## src/rtl/rvc_fetch.sv

```systemverilog
// -----------------------------------------------------------------------------
// rvc_fetch -- instruction fetch front end for an RV32IC core.
//
// Drives word addresses to a synchronous instruction memory. Read data comes
// back one cycle after the address. The returned words are realigned into
// 16-bit compressed and 32-bit instructions, which go to decode one per
// valid/ready handshake. A 32-bit instruction that crosses a word boundary
// has its low half parked in a hold buffer while the next word is read.
//
// Optional feature macro: FETCH_RVC_EN
//   defined   : compressed / straddle realignment enabled
//   undefined : every word is a 32-bit instruction, PCs are word aligned
//
// Ports
//   clk                 clock, all state changes on posedge
//   reset               synchronous active-high reset
//   imem_addr           word address to the instruction memory
//   imem_rdata          read data for the address of the previous cycle
//   redirect_valid      PC redirect request (priority over all but reset)
//   redirect_pc         redirect target byte address
//   instr_valid         instr / instr_pc / instr_is_compressed valid
//   instr_ready         decode accepts the presented instruction
//   instr               instruction, compressed ones zero-extended
//   instr_pc            byte PC of instr
//   instr_is_compressed instr is a 16-bit instruction
// -----------------------------------------------------------------------------
module rvc_fetch #(
  parameter int          ADDR_WIDTH = 11,
  parameter int          DATA_WIDTH = 32,
  parameter logic [31:0] RESET_PC   = 32'h0000_0000
) (
  input  logic                  clk,
  input  logic                  reset,
  output logic [ADDR_WIDTH-1:0] imem_addr,
  input  logic [DATA_WIDTH-1:0] imem_rdata,
  input  logic                  redirect_valid,
  input  logic [31:0]           redirect_pc,
  output logic                  instr_valid,
  input  logic                  instr_ready,
  output logic [31:0]           instr,
  output logic [31:0]           instr_pc,
  output logic                  instr_is_compressed
);

  localparam logic RST_ISSUE = 1'b0;
  localparam logic RUN       = 1'b1;

  logic        fsm;
  logic [31:0] cur_pc;
  logic        cur_valid;

  logic        run;       // imem_rdata holds the word of cur_pc
  logic        cand_valid;
  logic [31:0] cand_instr;
  logic [31:0] cand_pc;
  logic        cand_comp;
  logic [31:0] pc_after;  // cur_pc after the candidate is accepted
  logic        transfer;
  logic        straddle;
  logic [31:0] redirect_target;
  logic [31:0] next_pc;

`ifdef FETCH_RVC_EN
  logic        hold_valid;
  logic [15:0] hold_half;
  logic [31:0] hold_pc;
  logic        off;
  assign off             = cur_pc[1];
  assign redirect_target = redirect_pc & 32'hFFFF_FFFE;
`else
  assign redirect_target = redirect_pc & 32'hFFFF_FFFC;
`endif

  assign run = (fsm == RUN) && cur_valid;

  // Candidate instruction decoded from the current word (and hold buffer).
  // NOTE: every signal gets a default at the top of always_comb so no path
  // leaves it unassigned, which would otherwise infer a latch.
  always_comb begin
    cand_valid = 1'b0;
    cand_instr = 32'h0;
    cand_pc    = cur_pc;
    cand_comp  = 1'b0;
    pc_after   = cur_pc;
    straddle   = 1'b0;
`ifdef FETCH_RVC_EN
    if (hold_valid) begin
      cand_valid = 1'b1;
      cand_instr = {imem_rdata[15:0], hold_half};
      cand_pc    = hold_pc;
      pc_after   = hold_pc + 32'd4;
    end else if (!off) begin
      cand_valid = 1'b1;
      if (imem_rdata[1:0] != 2'b11) begin
        cand_instr = {16'h0, imem_rdata[15:0]};
        cand_comp  = 1'b1;
        pc_after   = cur_pc + 32'd2;
      end else begin
        cand_instr = imem_rdata;
        pc_after   = cur_pc + 32'd4;
      end
    end else if (imem_rdata[17:16] != 2'b11) begin
      cand_valid = 1'b1;
      cand_instr = {16'h0, imem_rdata[31:16]};
      cand_comp  = 1'b1;
      pc_after   = cur_pc + 32'd2;
    end else begin
      // Upper half starts a 32-bit instruction: park it, read the next word.
      straddle = 1'b1;
      pc_after = cur_pc + 32'd2;
    end
`else
    cand_valid = 1'b1;
    cand_instr = imem_rdata;
    pc_after   = cur_pc + 32'd4;
`endif
  end

  always_comb begin
    instr_valid         = 1'b0;
    instr               = 32'h0;
    instr_pc            = 32'h0;
    instr_is_compressed = 1'b0;
    if (!reset && !redirect_valid && run && cand_valid) begin
      instr_valid         = 1'b1;
      instr               = cand_instr;
      instr_pc            = cand_pc;
      instr_is_compressed = cand_comp;
    end
  end

  assign transfer = instr_valid && instr_ready;

  // The memory registers the address, so the address driven now is the word
  // of the cur_pc value that will be loaded at this clock edge.
  always_comb begin
    next_pc = cur_pc;
    if (reset) begin
      next_pc = RESET_PC;
    end else if (redirect_valid) begin
      next_pc = redirect_target;
    end else if (run && (transfer || straddle)) begin
      next_pc = pc_after;
    end
  end

  assign imem_addr = next_pc[ADDR_WIDTH+1:2];

  // NOTE: sequential state uses non-blocking assignments so every register
  // samples the pre-edge values regardless of statement order.
  always_ff @(posedge clk) begin
    if (reset) begin
      fsm       <= RST_ISSUE;
      cur_pc    <= RESET_PC;
      cur_valid <= 1'b0;
    end else begin
      cur_pc <= next_pc;
      if (redirect_valid || fsm == RST_ISSUE) begin
        fsm       <= RUN;
        cur_valid <= 1'b1;
      end
    end
  end

`ifdef FETCH_RVC_EN
  always_ff @(posedge clk) begin
    if (reset || redirect_valid) begin
      hold_valid <= 1'b0;
    end else if (run && straddle) begin
      hold_valid <= 1'b1;
    end else if (transfer) begin
      hold_valid <= 1'b0;
    end
  end

  // NOTE: the hold payload is not reset; it is only ever read while
  // hold_valid is set, and hold_valid is cleared by reset.
  always_ff @(posedge clk) begin
    if (run && straddle && !reset && !redirect_valid) begin
      hold_half <= imem_rdata[31:16];
      hold_pc   <= cur_pc;
    end
  end
`endif

endmodule

```

## config.mk

```make
export PLATFORM = ihp-sg13g2
export DESIGN_NAME = rvc_fetch
export DESIGN_NICKNAME = d
export VERILOG_FILES = /design/src/rtl/rvc_fetch.sv
export SDC_FILE = /design/constraint.sdc
export NUM_CORES = 1
export LEC_CHECK = 0
export BUFFER_PORTS_ARGS = -buffer_cell sg13g2_buf_2
export CORE_AREA = 22 22 115 118
export CTS_BUF_LIST = sg13g2_buf_4 sg13g2_buf_8
export DETAILED_ROUTE_END_ITERATION = 7
export DIE_AREA = 0 0 137 140
export PLACE_DENSITY = 0.9
export SKIP_CTS_REPAIR_TIMING = 1
export SLEW_MARGIN = 15
export SYNTH_ARGS = -nofsm -noshare
export SYNTH_HDL_FRONTEND = slang
export SYNTH_SLANG_ARGS = --single-unit
```

## constraint.sdc

```tcl
create_clock -name clk -period 2.8 [get_ports clk]
set_input_delay 0.28 -clock clk [delete_from_list [all_inputs] [get_ports clk]]
set_output_delay 0.28 -clock clk [all_outputs]
set_load 0.02 [all_outputs]
```

After elaboration in Yosys (flattened, before gate mapping)
Index checks and enable logic that the tools add are counted.
Storage, ports and cells
  bits in registers: 33
  bits of input ports: 68
  word-level logic and storage cells: 21
Cells by class
  add/sub/neg operators: 1
  mux-type cells: 6
  bitwise gates (word level): 1
  reductions and logical operators: 9
Operators by type and width (number)
  $mux 32: 4
  $add 32x3->32 const B: 1
  $mux 13: 1
  $logic_and 1x1->1: 4
  $logic_not 1->1: 2
  $reduce_bool 2->1: 1
  $reduce_or 2->1: 1
  $logic_or 1x1->1: 1
  $mux 1: 1
  $not 1->1: 1

Depth between registers and ports, before layout
  depth after elaboration: 9
  depth in mapped cells: 7
  mapped depth without buffers: 5

Worst setup path after synthesis
No wires, ideal clock.
  path type: input -> output
  start: in reset
  end: out imem_addr[7]
  data required time: 2.520 ns
  path slack: 1.268 ns
  path buffers: 1
  arrival time: 1.252 ns
  cell stages on the path: 6
  cells stage by stage: buf_4 nand2b_2 nor4_2 nand4_1 xor2_1 a21oi_1
On the way
  cells in the longest elaborated chain, start to end: 9
Ends and longest elaborated chain
  from (decl): RTL line 33  | input logic reset,
  $logic_not 1->1: RTL line 124  | if (!reset && !redirect_valid && run && cand_valid) begin
  $logic_and 1x1->1 (2 in series): RTL line 124
  $mux 1: RTL line 124
  $logic_and 1x1->1: RTL line 132  | assign transfer = instr_valid && instr_ready;
  $logic_and 1x1->1: RTL line 142  | end else if (run && (transfer || straddle)) begin
  $mux 32: RTL line 142
  $mux 32: RTL line 140  | end else if (redirect_valid) begin
  $mux 13 *: RTL line 138  | if (reset) begin
  to (decl): RTL line 34  | output logic [ADDR_WIDTH-1:0] imem_addr,
Every way passes the cells marked *; elsewhere a longest branch is shown, timed or not. The select of a mux whose other input is x is not followed.

Worst setup path in the final report
  start: reg fsm
  end: out instr[9]
On the way
  cells in the longest elaborated chain, start to end: 2
Ends and longest elaborated chain
  from (decl): RTL line 48  | logic fsm;
  from (signal assigned): RTL line 153  | fsm <= RST_ISSUE;
  from (signal assigned): RTL line 159  | fsm <= RUN;
  $logic_and 1x1->1: RTL line 124
  $mux 32: RTL line 124
  to (decl): RTL line 40  | output logic [31:0] instr,
No other way between the ends.

==> parameters.txt <==
Parameter                              Value

Outcome
  Outcome    finished clean

Global routing
  Pin count of the biggest net entering global routing    9
  Initial antenna violation count    0
  Overall global routing resource usage    8.76%
  GR Overflow Total    0
  Wire length of the first global-routing pass    18300 um
  Vias in the first global route    2603

Clocking
  Number of buffers on the longest clock path    2
  Number of buffers created by CTS    9
  CTS root buffer    sg13g2_buf_4
  Deepest level of the CTS H-tree    3
  Insertion delay of the later-clocked pin in the worst-skew pair    0.22 ns
  Clock sink count    31
  CTS tree    done
  CTS clk-pin slew, worst paths    0.04 ns

Routing
  Pre-antenna DRT Iters    4
  Average vias per placed instance    5.61
  Via count    2734
  DRC viols    0
  Antenna-violating nets left    0
  Detailed-route wire length per cell    25.5 um
  Detailed Route WL    12400 um
  Iter 0 DRT Violations    214

Critical path
  Delay of the slowest cell on the worst path    0.21 ns
  Worst endpoint required time    2.52 ns
  Worst setup path class    flip-flop to output pin
  Cell occurring most often along the worst timing path    sg13g2_buf_1
  Sequence of cells on the critical path    nand2b_2 > nor2_1 > buf_1 > buf_1 > buf_1 > buf_1 > and2_1 > buf_2
  Launching element of the worst setup path    fsm
  End point of the critical path    instr[9]
  CP Capture Type    output pin
  Endpoint of the worst-slack reg-to-reg timing path    cand_pc[20]
  CP Launch Type    flip-flop
  Critical Path Fanout Max    8
  Arrival time worst endpoint    1.59 ns
  Slack of the worst reg-to-reg path    1.13 ns
  Slowest library cell on the worst path    sg13g2_dfrbpq_1
  Count of cells along the worst register-to-register path    5
  Worst flop-to-flop path startpoint    cand_pc[5]

Place
  Number of port buffers    139
  Worst Setup Slack post-DPL    0.983 ns
  Post-placement cell area    5650 sq um
  Placed Cells    477
  Final weighted congestion in routability-driven placement    0.631
  Sum of net half-perimeters after detailed placement    10500 um

Floorplanning
  Tap cell instance count    0
  Initial standard-cell utilization of the core    47.9%
  Ports placed on the boundary    145
  Die Y-Extent    140 um
  Horizontal die dimension    137 um
  Die area    19200 sq um
  Number of placement rows    25
  CORE AREA    8750 sq um

Flow run
  Max-cap violations    0

Timing
  Max Clk Rate    536 MHz
  RSZ-0062 raised after global routing    false
  Shortest period the worst path allows    1.87 ns
  Aggregate negative setup slack    0 ns
  Skew final    0.00587 ns
  Number of max-fanout violations in the final report    0
  Slew Limit Headroom    84.3%
  Max Slew Vio Count    0
  Setup-failing EPs final    0
  Worst hold slack    0.200 ns
  Worst setup margin    0.935 ns
  Slew @ Worst Pin    0.394 ns
  Period utilisation layout    66.6%
  Final hold violation count    0

Logic synthesis
  Cell area after synthesis    4190 sq um
  Synthesized area divided by synthesized cell count    13.8 sq um
  Top post-synthesis cells by area    sg13g2_dfrbpq_1 (36%), sg13g2_and2_1 (14%), sg13g2_a21oi_1 (6.5%)
  Cell taking the most area after synthesis    sg13g2_dfrbpq_1
  Number of synthesized register bits    31
  Seq/Total Area, Yosys    36.2%
  Cells after synthesis    305
  Number of distinct library cells after synthesis    31
  Count of warnings emitted by yosys    1
  Yosys top cell area share    36.2%

Final layout
  Layout cell share with drive strength beyond 1    31.2%
  Layout net count    556
  Count of inserted antenna diode cells    0
  Cell Count, Final, Fillers Out    487
  Synth-to-Final Area Change    38.0%
  Post-route cell area    5790 sq um
  Filler cells    467

Hold path
  Kind of path behind the tightest hold check    input port to flip-flop

Power
  Power Density    178 nW/um^2
  Static Leak    219 nW
  Maximum resistive drop on vdd    2.94 mV
per-stage QoR:
step           power, mW  utilization (%)
2_1_floorplan      0.737                -
3_3_place_gp       0.803             64.6
3_5_place_dp       0.809             64.6
4_1_cts             1.03             66.1
5_1_grt             1.07             66.1
6_report            1.03             66.1
cell usage in the layout, fill, tap and decap left out, types with 6 or more instances in the layout:
| cell type | netlist | routed |
|---|---|---|
| sg13g2_inv_1 | 7 | 8 |
| sg13g2_buf_2 | 2 | 139 |
| sg13g2_xnor2_1 | 13 | 13 |
| sg13g2_o21ai_1 | 22 | 22 |
| sg13g2_nand4_1 | 13 | 13 |
| sg13g2_nor4_1 | 6 | 6 |
| sg13g2_a21oi_1 | 30 | 30 |
| sg13g2_nor3_1 | 11 | 11 |
| sg13g2_and4_1 | 8 | 8 |
| sg13g2_dfrbpq_1 | 31 | 31 |
| sg13g2_nand2_1 | 21 | 21 |
| sg13g2_tiehi | 1 | 31 |
| sg13g2_buf_1 | 18 | 25 |
| sg13g2_buf_4 | 3 | 9 |
| sg13g2_and2_1 | 63 | 63 |
| sg13g2_nand3_1 | 14 | 14 |
| sg13g2_xor2_1 | 10 | 10 |
| sg13g2_nor2_1 | 13 | 13 |
sequential cells by signal, indices dropped and copies added, names as in the netlist:
signal,cells
cand_pc,30
fsm,1
report_power, final:
group | switching [mW] | internal [mW] | total [mW]
clock network | 0.106 | 0.118 | 0.224
registers | 0.0209 | 0.629 | 0.650
logic | 0.0873 | 0.0681 | 0.155
cells in the mapped netlist, drive strengths merged:
cell type	number
or2	1
and2	63
nor3	12
nor2	13
nand2	21
and4	8
a21oi	30
a221oi	1
nand3b	1
mux2	2
nor4	8
o21ai	22
xor2	10
xnor2	13
nor2b	3
tiehi	1
nand2b	2
a22oi	2
or4	2
buf	24
nand4	13
tielo	1
nand3	14
dfrbpq	31
inv	7
layer usage:
metal | up-vias | track usage, % | wire length, um
Metal3 | 94 | 13.2 | 5410
Metal2 | 1233 | 23.0 | 6430
Metal1 | 1403 | - | -
Metal5 | - | 0 | 28
Metal4 | 4 | 0.247 | 561
worst max-delay path: cells and delay by family (launching register included):
family | cells | cell delay (ns)
buf+inv | 5 | 0.77
flops | 1 | 0.21
simple gates | 3 | 0.39
worst min-delay path by stage:
stage,to,cells past startpoint,from
global route,cand_pc[27],2,reset
finish,cand_pc[27],2,reset
CTS,cand_pc[27],2,reset
global placement,cand_pc[31],2,cand_pc[31]
floorplan,cand_pc[26],2,cand_pc[26]
detailed placement,cand_pc[29],2,cand_pc[29]
kinds of logic (layout without fill, tap and decap cells):
group	Yosys count	in the layout	share of synthesized area (%)
compound gates	55	55	12.1
xor+xnor	23	23	7.96
buf+inv	31	181	6.06
flops	31	31	36.2
mux	2	2	0.865
other cells	2	34	0.346
simple gates	161	161	36.5
layout make-up:
type                       instances  area (sq um)  share of cell area (%)
multi-input combinational        241          2410                    41.6
inverter                           7          38.1                   0.658
tie                               34           247                    4.26
timing repair buffer             164          1440                    24.9
clock inverter                     1          5.44                  0.0940
clock buffer                       9           131                    2.26
sequential                        31          1520                    26.2
Note: power is estimated with default switching activity, not from simulation.
